===== src/rtl/uart_cmd_pkg.sv =====
// uart_cmd_pkg: shared definitions for the UART command protocol.
// Opcodes, command encoding, master states, frame/response lengths.
package uart_cmd_pkg;

  localparam logic [7:0] OP_WR  = 8'hAA;
  localparam logic [7:0] OP_RD  = 8'hBB;
  localparam logic [7:0] OP_ALU = 8'hCC;
  localparam logic [7:0] OP_NOP = 8'hDD;

  typedef enum logic [1:0] {
    CMD_WR  = 2'd0,
    CMD_RD  = 2'd1,
    CMD_ALU = 2'd2,
    CMD_NOP = 2'd3
  } cmd_e;

  typedef enum logic [2:0] {
    S_IDLE,
    S_SEND,
    S_WAIT_DONE,
    S_RECV,
    S_DONE
  } state_e;

  localparam int FRAME_LEN_WR  = 3;
  localparam int FRAME_LEN_RD  = 2;
  localparam int FRAME_LEN_ALU = 4;
  localparam int FRAME_LEN_NOP = 2;

  localparam int RSP_LEN_WR  = 0;
  localparam int RSP_LEN_RD  = 1;
  localparam int RSP_LEN_ALU = 2;
  localparam int RSP_LEN_NOP = 2;

  function automatic logic [2:0] frame_len(cmd_e c);
    logic [2:0] n;
    unique case (c)
      CMD_WR:  n = 3'(FRAME_LEN_WR);
      CMD_RD:  n = 3'(FRAME_LEN_RD);
      CMD_ALU: n = 3'(FRAME_LEN_ALU);
      CMD_NOP: n = 3'(FRAME_LEN_NOP);
    endcase
    return n;
  endfunction

  function automatic logic [1:0] rsp_len(cmd_e c);
    logic [1:0] n;
    unique case (c)
      CMD_WR:  n = 2'(RSP_LEN_WR);
      CMD_RD:  n = 2'(RSP_LEN_RD);
      CMD_ALU: n = 2'(RSP_LEN_ALU);
      CMD_NOP: n = 2'(RSP_LEN_NOP);
    endcase
    return n;
  endfunction

endpackage


===== src/rtl/uart_cmd_frame_mux.sv =====
// uart_cmd_frame_mux: picks the outgoing frame byte
// from the latched command fields and the byte index.
module uart_cmd_frame_mux
  import uart_cmd_pkg::*;
#(
  parameter int DATA_WIDTH = 8
) (
  input  cmd_e                  cmd,
  input  logic [1:0]            idx,
  input  logic [DATA_WIDTH-1:0] addr,
  input  logic [DATA_WIDTH-1:0] data_a,
  input  logic [DATA_WIDTH-1:0] data_b,
  input  logic [3:0]            fun,
  output logic [DATA_WIDTH-1:0] tx_byte
);

  logic [DATA_WIDTH-1:0] op;
  logic [DATA_WIDTH-1:0] fun_ext;

  assign fun_ext = DATA_WIDTH'(fun);

  // Opcode byte for the latched command
  always_comb begin
    op = '0;
    unique case (cmd)
      CMD_WR:  op = DATA_WIDTH'(OP_WR);
      CMD_RD:  op = DATA_WIDTH'(OP_RD);
      CMD_ALU: op = DATA_WIDTH'(OP_ALU);
      CMD_NOP: op = DATA_WIDTH'(OP_NOP);
    endcase
  end

  // Byte selection by command and position in the frame
  always_comb begin
    tx_byte = op;
    unique case (cmd)
      CMD_WR: begin
        if (idx == 2'd1) tx_byte = addr;
        else if (idx == 2'd2) tx_byte = data_a;
      end
      CMD_RD: begin
        if (idx == 2'd1) tx_byte = addr;
      end
      CMD_ALU: begin
        if (idx == 2'd1) tx_byte = data_a;
        else if (idx == 2'd2) tx_byte = data_b;
        else if (idx == 2'd3) tx_byte = fun_ext;
      end
      CMD_NOP: begin
        if (idx == 2'd1) tx_byte = fun_ext;
      end
    endcase
  end

endmodule


===== src/rtl/uart_cmd_master.sv =====
// uart_cmd_master: sends one command frame per request over UART TX,
// then gathers the response bytes from UART RX, with timeout abort.
module uart_cmd_master
  import uart_cmd_pkg::*;
#(
  parameter int DATA_WIDTH = 8,
  parameter int TIMEOUT    = 4096
) (
  input  logic                    CLK,
  input  logic                    RST,
  input  logic                    REQ_VLD,
  output logic                    REQ_RDY,
  input  logic [1:0]              REQ_CMD,
  input  logic [DATA_WIDTH-1:0]   REQ_ADDR,
  input  logic [DATA_WIDTH-1:0]   REQ_DATA_A,
  input  logic [DATA_WIDTH-1:0]   REQ_DATA_B,
  input  logic [3:0]              REQ_FUN,
  output logic [DATA_WIDTH-1:0]   TX_P_DATA,
  output logic                    TX_D_VLD,
  input  logic                    Busy,
  input  logic [DATA_WIDTH-1:0]   RX_P_DATA,
  input  logic                    RX_D_VLD,
  output logic [2*DATA_WIDTH-1:0] RSP_DATA,
  output logic                    RSP_VLD,
  output logic                    RSP_ERR
);

  localparam int TW = (TIMEOUT > 2) ? $clog2(TIMEOUT) : 1;
  // Abort on the edge where the timer would reach TIMEOUT-1
  localparam logic [TW-1:0] T_ABORT = TW'(TIMEOUT - 2);

  state_e                state;
  cmd_e                  cmd_q;
  logic [DATA_WIDTH-1:0] addr_q;
  logic [DATA_WIDTH-1:0] a_q;
  logic [DATA_WIDTH-1:0] b_q;
  logic [3:0]            fun_q;
  logic [1:0]            idx;
  logic                  rx_cnt;
  logic [TW-1:0]         timer;
  logic [DATA_WIDTH-1:0] mux_byte;
  logic                  t_exp;
  logic                  last_tx;
  logic                  last_rx;

  assign t_exp   = (timer == T_ABORT);
  assign last_tx = ({1'b0, idx} == frame_len(cmd_q) - 3'd1);
  assign last_rx = rx_cnt || (rsp_len(cmd_q) == 2'd1);

  uart_cmd_frame_mux #(
    .DATA_WIDTH(DATA_WIDTH)
  ) u_mux (
    .cmd    (cmd_q),
    .idx    (idx),
    .addr   (addr_q),
    .data_a (a_q),
    .data_b (b_q),
    .fun    (fun_q),
    .tx_byte(mux_byte)
  );

  assign TX_P_DATA = TX_D_VLD ? mux_byte : '0;

  // Request FSM: frame transmit, response capture, timeout abort
  always_ff @(posedge CLK) begin
    if (!RST) begin
      state    <= S_IDLE;
      cmd_q    <= CMD_WR;
      addr_q   <= '0;
      a_q      <= '0;
      b_q      <= '0;
      fun_q    <= '0;
      idx      <= '0;
      rx_cnt   <= 1'b0;
      timer    <= '0;
      TX_D_VLD <= 1'b0;
      RSP_DATA <= '0;
      RSP_VLD  <= 1'b0;
      RSP_ERR  <= 1'b0;
      REQ_RDY  <= 1'b0;
    end else begin
      RSP_VLD <= 1'b0;
      RSP_ERR <= 1'b0;
      unique case (state)
        S_IDLE: begin
          REQ_RDY <= 1'b1;
          timer   <= '0;
          if (REQ_VLD && REQ_RDY) begin
            cmd_q    <= cmd_e'(REQ_CMD);
            addr_q   <= REQ_ADDR;
            a_q      <= REQ_DATA_A;
            b_q      <= REQ_DATA_B;
            fun_q    <= REQ_FUN;
            idx      <= '0;
            rx_cnt   <= 1'b0;
            RSP_DATA <= '0;
            TX_D_VLD <= 1'b1;
            REQ_RDY  <= 1'b0;
            state    <= S_SEND;
          end
        end
        S_SEND: begin
          if (Busy) begin
            TX_D_VLD <= 1'b0;
            timer    <= '0;
            state    <= S_WAIT_DONE;
          end else if (t_exp) begin
            TX_D_VLD <= 1'b0;
            timer    <= '0;
            RSP_VLD  <= 1'b1;
            RSP_ERR  <= 1'b1;
            state    <= S_DONE;
          end else begin
            timer <= timer + TW'(1);
          end
        end
        S_WAIT_DONE: begin
          if (!Busy) begin
            timer <= '0;
            if (!last_tx) begin
              idx      <= idx + 2'd1;
              TX_D_VLD <= 1'b1;
              state    <= S_SEND;
            end else if (cmd_q == CMD_WR) begin
              RSP_VLD <= 1'b1;
              state   <= S_DONE;
            end else begin
              state <= S_RECV;
            end
          end else if (t_exp) begin
            timer   <= '0;
            RSP_VLD <= 1'b1;
            RSP_ERR <= 1'b1;
            state   <= S_DONE;
          end else begin
            timer <= timer + TW'(1);
          end
        end
        S_RECV: begin
          if (RX_D_VLD) begin
            timer  <= '0;
            rx_cnt <= 1'b1;
            if (!rx_cnt)
              RSP_DATA[DATA_WIDTH-1:0] <= RX_P_DATA;
            else
              RSP_DATA[2*DATA_WIDTH-1:DATA_WIDTH] <= RX_P_DATA;
            if (last_rx) begin
              RSP_VLD <= 1'b1;
              state   <= S_DONE;
            end
          end else if (t_exp) begin
            timer   <= '0;
            RSP_VLD <= 1'b1;
            RSP_ERR <= 1'b1;
            state   <= S_DONE;
          end else begin
            timer <= timer + TW'(1);
          end
        end
        S_DONE: begin
          timer   <= '0;
          REQ_RDY <= 1'b1;
          state   <= S_IDLE;
        end
        default: state <= S_IDLE;
      endcase
    end
  end

endmodule


===== config.mk =====
export PLATFORM = asap7
export DESIGN_NAME = uart_cmd_master
export DESIGN_NICKNAME = d
export VERILOG_FILES = /design/src/rtl/uart_cmd_pkg.sv /design/src/rtl/uart_cmd_frame_mux.sv /design/src/rtl/uart_cmd_master.sv
export SDC_FILE = /design/constraint.sdc
export NUM_CORES = 1
export LEC_CHECK = 0
export ABC_AREA = 1
export BUFFER_PORTS_ARGS = -buffer_cell BUFx4_ASAP7_75t_R
export CAP_MARGIN = 20
export CORE_MARGIN = 1
export CORE_UTILIZATION = 35
export CORNER = WC
export DETAILED_ROUTE_END_ITERATION = 7
export GPL_TIMING_DRIVEN = 0
export PLACE_DENSITY = 0.58
export SYNTH_ARGS = -nofsm -noshare
export SYNTH_HDL_FRONTEND = slang
export SYNTH_SLANG_ARGS = --single-unit

===== constraint.sdc =====
# times in ps, capacitances in fF
create_clock -name CLK -period 550 [get_ports CLK]
set_input_delay 0 -clock CLK [delete_from_list [all_inputs] [get_ports CLK]]
set_output_delay 0 -clock CLK [all_outputs]
set_load 0.5 [all_outputs]

# After elaboration in Yosys (flattened, before gate mapping)
# Cells that the tools add are included.
# totals
out_inout_bits	28
in_bits	43
reg_bits	68
word_cells	115
# classes
n_mux	57
reduce_logical	19
add_sub_neg	3
eq_ne	21
# ops
operator	count
8-bit two-way mux	10
12-bit two-way mux	4
12-bit one-hot mux with 4 select lines	1
16-bit two-way mux	2
16-bit one-hot mux with 2 select lines	1
8-bit one-hot mux with 4 select lines	1
3-bit two-way mux	8
7-bit one-hot mux with 3 select lines	1
1-bit two-way mux	17
12-bit by 1-bit adder with 12-bit output, second input constant	1
12-bit == test, second input constant	1
2-bit inequality test, second input constant	6
3-bit one-hot mux with 4 select lines	1
4-bit AND reduction	3
1-bit one-hot mux with 3 select lines	3
3-bit one-hot mux with 3 select lines	1
2-bit == test, second input constant	4
2-bit by 1-bit == test with 1-bit output, second input constant	3
3-bit by 2-bit == test with 1-bit output, second input constant	2
2-bit two-way mux	3
3-bit inequality test, second input constant	2
2-bit one-hot mux with 3 select lines	1
2-bit nonzero test	3
2-bit OR reduction	3
16 further kinds	18

# Depth between registers and ports, before layout
# Gate-level depths: netlist of the first run.
# depth
ltp_word	8
depth_mapped	9
depth_no_buf	8

# Hierarchy
# A second synthesis of the first run with hierarchy kept.
# unflattened
hier_cells	504
hier_area_um2	61.630
# by_module_without_submodules
mod	seq_area_each_um2	area_per_inst_um2	cells_each	instances
uart_cmd_master	19.829	50.724	404	1
uart_cmd_frame_mux	0.000	10.906	100	1

# Worst setup path after synthesis of the first run
# OpenSTA, ideal clock, no wires.
# synth_timing
path_type	reg2reg
startpoint	register state[0]
endpoint	register RSP_DATA[12]
setup_ps	29.6
path_slack_ps	144.2
n_path_buf	1
stages_incl_launch_ff	9
t_required_ps	520.4
arrival_time_ps	376.2
period_less_slack_ps	405.8
path_cell_list	DFFHQNx1 > NOR2x2 > AND2x4 > NAND2x2 > NAND2x2 > OAI21x1 > BUFx6f > AND2x4 > NOR2x2
# synth_via
elab_chain_cells	3
elab_cells_between_ends	8
cone_classes	4 x eq/ne; 1 x mux; 3 x reduce/logical
# synth_lines
item	line	text
start: declaration	uart_cmd_master.sv:32	state_e state;
start signal: assignment	uart_cmd_master.sv:67	state <= S_IDLE;
start signal: assignment	uart_cmd_master.sv:99	state <= S_SEND;
start signal: assignment	uart_cmd_master.sv:106	state <= S_WAIT_DONE;
3-bit by 2-bit == test with 1-bit output or 3-bit zero test (tied branches)	uart_cmd_master.sv:84	unique case (state)
2-bit inequality test (no source line) or 2-bit nonzero test (tied branches)	n/a	
4-bit AND reduction (no source line)	n/a	
end signal: assignment	uart_cmd_master.sv:77	RSP_DATA <= '0;
end signal: assignment	uart_cmd_master.sv:96	RSP_DATA <= '0;
end signal: indexed assignment	uart_cmd_master.sv:144	RSP_DATA[DATA_WIDTH-1:0] <= RX_P_DATA;
end: declaration	uart_cmd_master.sv:23	output logic [2*DATA_WIDTH-1:0] RSP_DATA,
# Several ways; a longest one is shown, not always the timed one.
# A chain may end at the register's enable or synchronous reset.

# Final worst setup path of the first run
# layout_timing
startpoint	register idx[1]
endpoint	output port TX_P_DATA[0]
# layout_via
elab_chain_cells	6
elab_cells_between_ends	12
cone_classes	3 x eq/ne; 9 x mux
# layout_lines
item	line	text
start: declaration	uart_cmd_master.sv:38	logic [1:0] idx;
start signal: assignment	uart_cmd_master.sv:121	idx <= idx + 2'd1;
2-bit == test	uart_cmd_frame_mux.sv:47	else if (idx == 2'd3) tx_byte = fun_ext;
8-bit two-way mux	uart_cmd_frame_mux.sv:47	
8-bit two-way mux	uart_cmd_frame_mux.sv:46	else if (idx == 2'd2) tx_byte = data_b;
8-bit two-way mux	uart_cmd_frame_mux.sv:45	if (idx == 2'd1) tx_byte = data_a;
8-bit one-hot mux with 4 select lines (*)	uart_cmd_frame_mux.sv:36	unique case (cmd)
8-bit two-way mux (*)	uart_cmd_master.sv:62	assign TX_P_DATA = TX_D_VLD ? mux_byte : '0;
end: declaration	uart_cmd_master.sv:18	output logic [DATA_WIDTH-1:0] TX_P_DATA,
# Mark *: on every way between the ends. The rest lies on a longest branch, timed or not.

==> results.yml, run 1 <==
run:
  max_cap_viol_count: 0
sta:
  fmax_mhz: 1950
  hold_violations: 0
  slew_violations: 0
  fin_crit_sh: 0.931
  rsz0062_at_grt: "false"
  setup_viol: 0
  post-route-min-period_ps: 512
  finalSetupTns_ps: 0
  skew_ps: 6.85
  worst_pin_slew_ps: 146
  maxSlewHeadroom: 0.543
clock_tree:
  insertion_delay_ps: 93
  cts_tree: "done"
  ctsLongestPathBuffers: 2
  clkTransAtPathRegs_ps: 34
  postCtsResizedCells: 0
  clock-root-buffer: "BUFx4"
  cts_setup_buffers: 0
  cts_max_level: 3
  clock-sinks: 68
  numCtsBuffers: 9
synthesis:
  yosysSeqAreaShare: 0.329
  synth_area_um2: 60.2
  syn_inst: 500
  synth.net_count: 543
  yosysWarnings: 1
  ys_types: 33
  synth_seq_cells: 68
  syn_area_per_cell_um2: 0.120
worst_hold_path:
  min_path_type: "input port to flip-flop"
  holdPathEnd: "RSP_DATA[0]"
  min_from: "RX_P_DATA[0]"
  hold_depth: 5
setup_path:
  startpoint_type: "flip-flop"
  crit_buf_inv: 3
  critPathMaxStageDelay_ps: 87
  reg2reg_to: "RSP_DATA[4]"
  r2r_slack_ps: 94
  endpoint_kind: "output port"
  ff2ff_path_depth: 9
  path_cells: "BUFx2 -> INVx2 -> NOR2x1 -> NOR2x1 -> AO21x1 -> AOI21x1 -> AOI21x1 -> BUFx4"
  r2r-start: "state[0]"
  crit_required_ps: 550
  crit_fanout: 10
  cpLargestDelayFamily: "buffers and inverters"
  path_class: "flip-flop to output port"
  crit_arrival_ps: 512
  crit_slowest_cell: "DFFHQNx1"
placement:
  io_buffers: 69
  gp_congestion: 0.537
  place_hpwl_um: 926
grt:
  grt_usage: 0.0667
  grt.overflow.total: 0
  grt_pass1_wl_um: 1950
  grt_max_degree: 12
  grt_pass1_vias: 4255
die:
  start_util: 0.355
  die_w_um: 15.1
  dieArea_um2: 228
  core_um2: 169
  die_height_um: 15.1
  ios: 71
  rows: 48
finish:
  n_fill_cell: 874
  final_common_cell: "BUFx2"
  final_util: 0.443
  final_cell_mix: "BUFx2, BUFx4, DFFHQNx1, INVx1, NAND2x1"
  n_antenna_cell: 0
  drive_gt1_frac: 0.441
  nNetsFinal: 669
  area_growth_pct: 24.7
pwr:
  p_leak_nw: 984
  powerDensity_nw_per_um2: 6300
  ir_drop_uv: 1560
route:
  drt_iter0_drc: 64
  drt-total-wl_um: 1190
  top_layer_used: "M5"
  via_per_inst: 6.00
  dr.pass1.iters: 3
  dr_wl_m4_um: 82
  antenna_left: 0
  drc: 0
  vias: 4360
  routedLengthm2_um: 514
  routedWlPerCell_um: 1.64
  wl_m3_um: 547
status:
  status: "finished, final reports clean"
[through the flow]
| stage | power, mW | cells | cell area [um^2] | hold slack [ps] | worst slack (ps) |
|---|---|---|---|---|---|
| global placement | 0.394 | 665 | 70.0 | 61.6 | 114 |
| finish | 0.473 | 727 | 75.0 | 9.00 | 37.8 |
| global route | 0.492 | 727 | 75.0 | 5.17 | 13.9 |
| CTS | 0.477 | 727 | 75.0 | 5.03 | 32.8 |
| floorplan | 0.349 | 500 | 60.2 | 13.2 | 144 |
| detailed placement | 0.395 | 665 | 70.0 | 62.2 | 108 |
[sequential cells by signal, summed over array words and instances (netlist names), 2 cells and up]
signal and count:
a_q 8, idx 2, cmd_q 2, addr_q 8, RSP_DATA 16, state 3
fun_q 4, b_q 8, timer 12
[worst max-delay path by stage]
stage / start / to / slack (ps) / cells after the start
after global placement: state[0] / RSP_DATA[2] / 114 / 8
after CTS: idx[1] / TX_P_DATA[0] / 33 / 8
after global routing: idx[1] / TX_P_DATA[0] / 14 / 8
final: idx[1] / TX_P_DATA[0] / 38 / 8
after floorplan: state[0] / RSP_DATA[12] / 144 / 8
after detailed placement: state[1] / RSP_DATA[2] / 108 / 8
[routing by layer]
metal / up-vias / track usage
M7: - / 0
M6: 0 / 0
M5: 0 / 0.0249
M4: 43 / 0.0225
M3: 156 / 0.127
M2: 2323 / 0.151
M1: 1838 / -
[Yosys cell counts]
cell type | instances | area, um^2
AND2x2 | 21 | 1.84
AND2x4 | 5 | 0.729
AND3x1 | 20 | 1.75
AO21x1 | 15 | 1.31
AO221x1 | 1 | 0.146
AO22x1 | 1 | 0.131
AOI211x1 | 2 | 0.350
AOI21x1 | 27 | 3.15
AOI221x1 | 1 | 0.204
AOI22x1 | 2 | 0.292
BUFx2 | 45 | 3.28
BUFx3 | 1 | 0.0875
BUFx4f | 1 | 0.117
BUFx5 | 3 | 0.350
BUFx6f | 4 | 0.583
DFFHQNx1 | 68 | 19.8
INVx1 | 61 | 2.67
INVx2 | 2 | 0.117
INVx3 | 1 | 0.0729
NAND2x1 | 57 | 4.99
NAND2x2 | 5 | 0.729
NAND3x1 | 7 | 1.12
NOR2x1 | 53 | 4.64
NOR2x2 | 6 | 0.875
NOR3x1 | 2 | 0.321
OA211x2 | 33 | 3.85
OA21x2 | 11 | 1.12
OAI21x1 | 33 | 3.85
OAI22x1 | 1 | 0.146
OR2x2 | 1 | 0.0875
OR3x1 | 2 | 0.175
XNOR2x2 | 2 | 0.321
XOR2x2 | 6 | 0.962
[power breakdown]
| group | internal (mW) | switching (mW) | total, mW |
|---|---|---|---|
| registers | 0.154 | 0.0176 | 0.172 |
| clock network | 0.0372 | 0.0413 | 0.0785 |
| logic | 0.116 | 0.105 | 0.222 |
| total | 0.308 | 0.164 | 0.473 |
[worst register-to-register path, delay by kind of cell (launching register included)]
kind	cells	stage delay (ps)
AO/OA/AOI/OAI	2	49
AND/OR/NAND/NOR	5	180
flip-flops	1	123
buffers and inverters	2	86
[repair_timing]
item | 4_1_cts | 5_1_grt
hold buffers | 46 | 0
hold endpoints to repair | 51 | 0
endpoints found under the setup margin | 0 | 0
[cell families after synthesis]
| group | after synthesis | synth area share |
|---|---|---|
| buffers and inverters | 118 | 0.121 |
| AND/OR/NAND/NOR | 179 | 0.287 |
| XOR/XNOR | 8 | 0.0213 |
| AO/OA/AOI/OAI | 127 | 0.242 |
| flip-flops | 68 | 0.329 |
[layout make-up]
type	instances	area [um^2]	share of cell area
multi-input combinational	314	33.1	0.441
sequential	68	19.8	0.264
timing repair buffer	115	10.4	0.139
buffer	54	4.42	0.0589
inverter	64	2.86	0.0381
tap	96	2.80	0.0373
clock buffer	13	1.43	0.0190
clock inverter	3	0.219	0.00291
Note: power is estimated with default switching activity, not from simulation.
==> run 2: changes to the inputs <==
- PLACE_DENSITY: 0.58 -> default
- PLACE_DENSITY_LB_ADDON: default -> 0.25
==> results.yml, run 2 (synthesized netlist as in run 1, its figures left out) <==
sta:
  skew_ps: 5.83
  finalWorstSetupSlack_ps: 34.8
  hold_violations: 0
  fin_crit_sh: 0.937
  post-route-min-period_ps: 515
  worst_pin_slew_ps: 143
  maxSlewHeadroom: 0.552
  finalSetupTns_ps: 0
  slew_violations: 0
  rsz0062_at_grt: "false"
  setup_viol: 0
  fmax_mhz: 1940
placement:
  place_hpwl_um: 920
  gp_congestion: 0.542
  dp.cells: 665
  place_ws_ps: 107
  io_buffers: 69
die:
  core_um2: 169
  ios: 71
  die_height_um: 15.1
  die_w_um: 15.1
  dieArea_um2: 228
  start_util: 0.355
  rows: 48
finish:
  final_common_cell: "BUFx2"
  reg_top3: "RSP_DATA (16), timer (12)"
  nNetsFinal: 669
  final_cell_mix: "BUFx2, BUFx4, DFFHQNx1, INVx1, NAND2x1"
  regMostFlops: "RSP_DATA"
  area_growth_pct: 26.4
  fin_cells: 727
  largest_reg_flops: 16
  drive_gt1_frac: 0.441
  n_antenna_cell: 0
setup_path:
  crit_path_start: "idx[1]"
  crit_arrival_ps: 515
  startpoint_type: "flip-flop"
  endpoint_kind: "output port"
  r2r-start: "state[0]"
  path_class: "flip-flop to output port"
  crit_fanout: 10
  crit_required_ps: 550
pwr:
  p_leak_nw: 1010
  p_total_mw: 0.514
  powerDensity_nw_per_um2: 6750
  ir_drop_uv: 2010
grt:
  grt_pass1_vias: 4245
  grt_pass1_wl_um: 1940
  grt_usage: 0.0663
  grt.overflow.total: 0
  grt_max_degree: 13
clock_tree:
  clock-root-buffer: "BUFx4"
  cts_tree: "done"
  cts_setup_buffers: 0
  insertion_delay_ps: 93
  ctsLongestPathBuffers: 2
  numCtsBuffers: 9
  clock-sinks: 68
  cts_max_level: 3
  clkTransAtPathRegs_ps: 36
route:
  drt-total-wl_um: 1170
  via_per_inst: 5.90
  routedWlPerCell_um: 1.61
  vias: 4292
  antenna_left: 0
  drc: 0
  dr.pass1.iters: 4
  drt_iter0_drc: 98
run:
  max_cap_viol_count: 0
status:
  status: "finished, final reports clean"
worst_hold_path:
  min_from: "RX_P_DATA[0]"
  min_path_type: "input port to flip-flop"
==> run 2: cell type report <==
type | count | area [um^2]
fill | 912 | 93.3
multi-input combinational | 314 | 33.1
sequential | 68 | 19.8
timing repair buffer | 115 | 10.4
buffer | 54 | 4.42
inverter | 64 | 2.86
tap | 96 | 2.80
clock buffer | 14 | 2.55
clock inverter | 2 | 0.146
==> run 2: path summary, 6_finish.rpt <==
check	end	cells past startpoint	slack (ps)
min reg2reg	RSP_DATA[9]	2	102
max reg2reg	RSP_DATA[4]	9	91
min	RSP_DATA[0]	5	6
max	TX_P_DATA[0]	8	35
==> run 2: critical path: stages (launching register included) <==
cell and delay, ps:
DFFHQNx1 87, BUFx2 61, INVx2 43, NOR2x1 58, NOR2x1 38, AO21x1 42, AOI21x1 25, AOI21x1 20
BUFx4 44
==> run 2: what timing repair did <==
action / CTS / global route
hold buffers: 46 / 0
gates resized for setup: 0 / 0
hold endpoints to repair: 51 / 0
==> run 2: metal layers <==
layer  wire, um  GRT usage  vias up  part of all wire
M1            -          -     1838                 -
M2          519      0.155     2233              0.44
M3          529      0.123      173              0.45
M4           80     0.0187       46             0.068
M5           43     0.0271        2             0.037
M6            0          0        0                 0
M7            0          0        -                 0
==> run 2: per-stage QoR <==
stage	hold slack [ps]	instance area, um^2	util
after floorplan	13.2	60.2	-
after global placement	61.4	70.0	0.413
after detailed placement	62.1	70.0	0.413
after CTS	2.99	76.1	0.449
after global routing	1.35	76.1	0.449
final	5.82	76.1	0.449
==> run 2: report_power, final <==
part           switching [mW]  internal, mW  total, mW  leakage, nW
Clock                  0.0443        0.0754      0.120         52.8
Combinational           0.105         0.116      0.222          778
Sequential             0.0177         0.154      0.172          180
Total                   0.167         0.346      0.514         1010
==> run 3: changes to the inputs <==
- ABC_AREA: 1 -> 0
==> results.yml, run 3 <==
status:
  status: "finished, final reports clean"
sta:
  fmax_mhz: 2030
  skew_ps: 6.18
  maxSlewHeadroom: 0.733
  rsz0062_at_grt: "false"
  worst_pin_slew_ps: 85.4
  fin_crit_sh: 0.896
  slew_violations: 0
  finalSetupTns_ps: 0
  hold_slack_ps: 6.18
  setup_viol: 0
  post-route-min-period_ps: 493
  finalWorstSetupSlack_ps: 57.4
  hold_violations: 0
route:
  via_per_inst: 6.29
  wl_m3_um: 518
  antenna_left: 0
  vias: 4186
  routedLengthm2_um: 498
  dr.pass1.iters: 4
  drt-total-wl_um: 1150
  drt_iter0_drc: 92
  drc: 0
  dr_wl_m4_um: 80
  routedWlPerCell_um: 1.73
synthesis:
  async_reset_ff_frac: 0
  syn_area_per_cell_um2: 0.122
  syn_inst: 457
  ys_types: 37
  synth_common_cells: "DFFHQNx1, BUFx2, NAND2x1"
  yosysWarnings: 1
  synthFlopType: "DFFHQNx1"
  synth_area_um2: 55.8
  yosysTopAreaCell: "DFFHQNx1"
  yosysSeqAreaShare: 0.356
  synth_seq_cells: 68
  yosysMostFrequentCell: "DFFHQNx1"
  yosysTopAreaCellShare: 0.356
  ys_top_cells_by_area: "DFFHQNx1, OA211x2, NAND2x1"
  synth.net_count: 500
placement:
  place_hpwl_um: 872
  gp_congestion: 0.549
  place_ws_ps: 88.1
  dpl_cell_area_um2: 65.5
  io_buffers: 69
finish:
  multi_input_area_um2: 27.1
  nNetsFinal: 611
  n_fill_cell: 835
  reg_top3: "RSP_DATA (16), timer (12)"
  drive_gt1_frac: 0.548
  n_antenna_cell: 0
  area_growth_pct: 24.4
  largest_reg_flops: 16
  regMostFlops: "RSP_DATA"
  fin_area_um2: 69.3
  final_cell_mix: "BUFx2, BUFx4, DFFHQNx1, NAND2x1, OA211x2"
  area.sequential_um2: 19.8
  final_common_cell: "BUFx2"
die:
  core_um2: 156
  ios: 71
  die_w_um: 14.6
  rows: 46
  dieArea_um2: 214
  start_util: 0.357
  die_height_um: 14.6
clock_tree:
  clock-root-buffer: "BUFx4"
  cts_tree: "done"
  numCtsBuffers: 9
  clkTransAtPathRegs_ps: 33
  postCtsResizedCells: 0
  insertion_delay_ps: 92
  clock-sinks: 68
  ctsLongestPathBuffers: 2
  cts_setup_buffers: 0
  cts_max_level: 3
grt:
  grt.overflow.total: 0
  grt_pass1_wl_um: 1830
  grt_pass1_vias: 3994
  grt_usage: 0.0677
  grt_max_degree: 12
setup_path:
  r2r-start: "timer[6]"
  crit_path_start: "idx[1]"
  r2r_slack_ps: 90
  reg2reg_to: "RSP_VLD"
  startpoint_type: "flip-flop"
  crit_arrival_ps: 493
  ff2ff_path_depth: 5
  endpoint: "TX_P_DATA[6]"
  crit_fanout: 10
  crit_required_ps: 550
  endpoint_kind: "output port"
  path_class: "flip-flop to output port"
run:
  max_cap_viol_count: 0
pwr:
  p_leak_nw: 1010
  powerDensity_nw_per_um2: 6160
  ir_drop_uv: 1380
worst_hold_path:
  min_path_type: "input port to flip-flop"
## run 3: changes by cell type after synthesis, moves of 6 or more
cell | before | now
AO32x1 | 0 | 7
NOR2x1 | 53 | 7
NOR2x2 | 6 | 0
AOI21x1 | 27 | 9
BUFx3 | 1 | 18
INVx1 | 61 | 40
OR3x1 | 2 | 15
BUFx2 | 45 | 58
OAI21x1 | 33 | 6
OA211x2 | 33 | 54
NAND3x1 | 7 | 1
OR2x2 | 1 | 8
## run 3: metal layers
| layer | share of wire | vias to the layer above | track usage |
|---|---|---|---|
| M1 | - | 1737 | - |
| M2 | 0.43 | 2205 | 0.156 |
| M3 | 0.45 | 199 | 0.125 |
| M4 | 0.070 | 45 | 0.0173 |
| M5 | 0.046 | 0 | 0.0336 |
| M6 | 0 | 0 | 0 |
| M7 | 0 | - | 0 |
## run 3: logic make-up (layout without fill, tap and decap cells)
group           after synthesis  in the layout  share of synthesized area
buf+inv                     125            241                      0.158
simple gates                148            148                      0.240
fa+ha+maj                     1              1                    0.00235
compound gates              111            111                      0.232
xor+xnor                      4              4                     0.0115
flops                        68             68                      0.356
## run 3: area by class of cell
type	instances	share of cell area
Sequential cell	68	0.286
Inverter	42	0.0269
Clock inverter	3	0.00315
Clock buffer	13	0.0200
Timing Repair Buffer	100	0.134
Multi-Input combinational cell	264	0.391
Buffer	83	0.100
Tap cell	92	0.0387
## run 3: how the worst min path moves through the flow
stage / start / end / slack [ps] / cells past startpoint
after global routing: Busy / state[2] / 0.4 / 4
after global placement: RST / RSP_ERR / 86 / 3
after detailed placement: RST / RSP_ERR / 87 / 3
final: Busy / state[2] / 6 / 4
after floorplan: RST / RSP_ERR / 38 / 2
after CTS: Busy / state[2] / 2 / 4
## run 3: per-stage QoR
step	cells	total power, mW	utilization
2_1_floorplan	457	0.311	-
3_3_place_gp	618	0.353	0.419
3_5_place_dp	618	0.354	0.419
4_1_cts	665	0.430	0.444
5_1_grt	665	0.444	0.444
6_report	665	0.427	0.444
## run 3: timing repair
action | 4_1_cts | 5_1_grt
endpoints found under the setup margin | 0 | 0
hold endpoints to repair | 37 | 0
hold buffers | 31 | 0
## run 3: critical path, stage by stage, from the launching register on
cell,delay [ps]
DFFHQNx1,109
BUFx2,66
AND2x2,55
AO32x1,50
OA211x2,50
BUFx2,31
BUFx4,38
## run 3: where the power goes
part	internal [mW]	leakage [nW]	switching [mW]
clock	0.0350	25.6	0.0402
combinational	0.108	807	0.0751
sequential	0.153	179	0.0151
total	0.296	1010	0.131
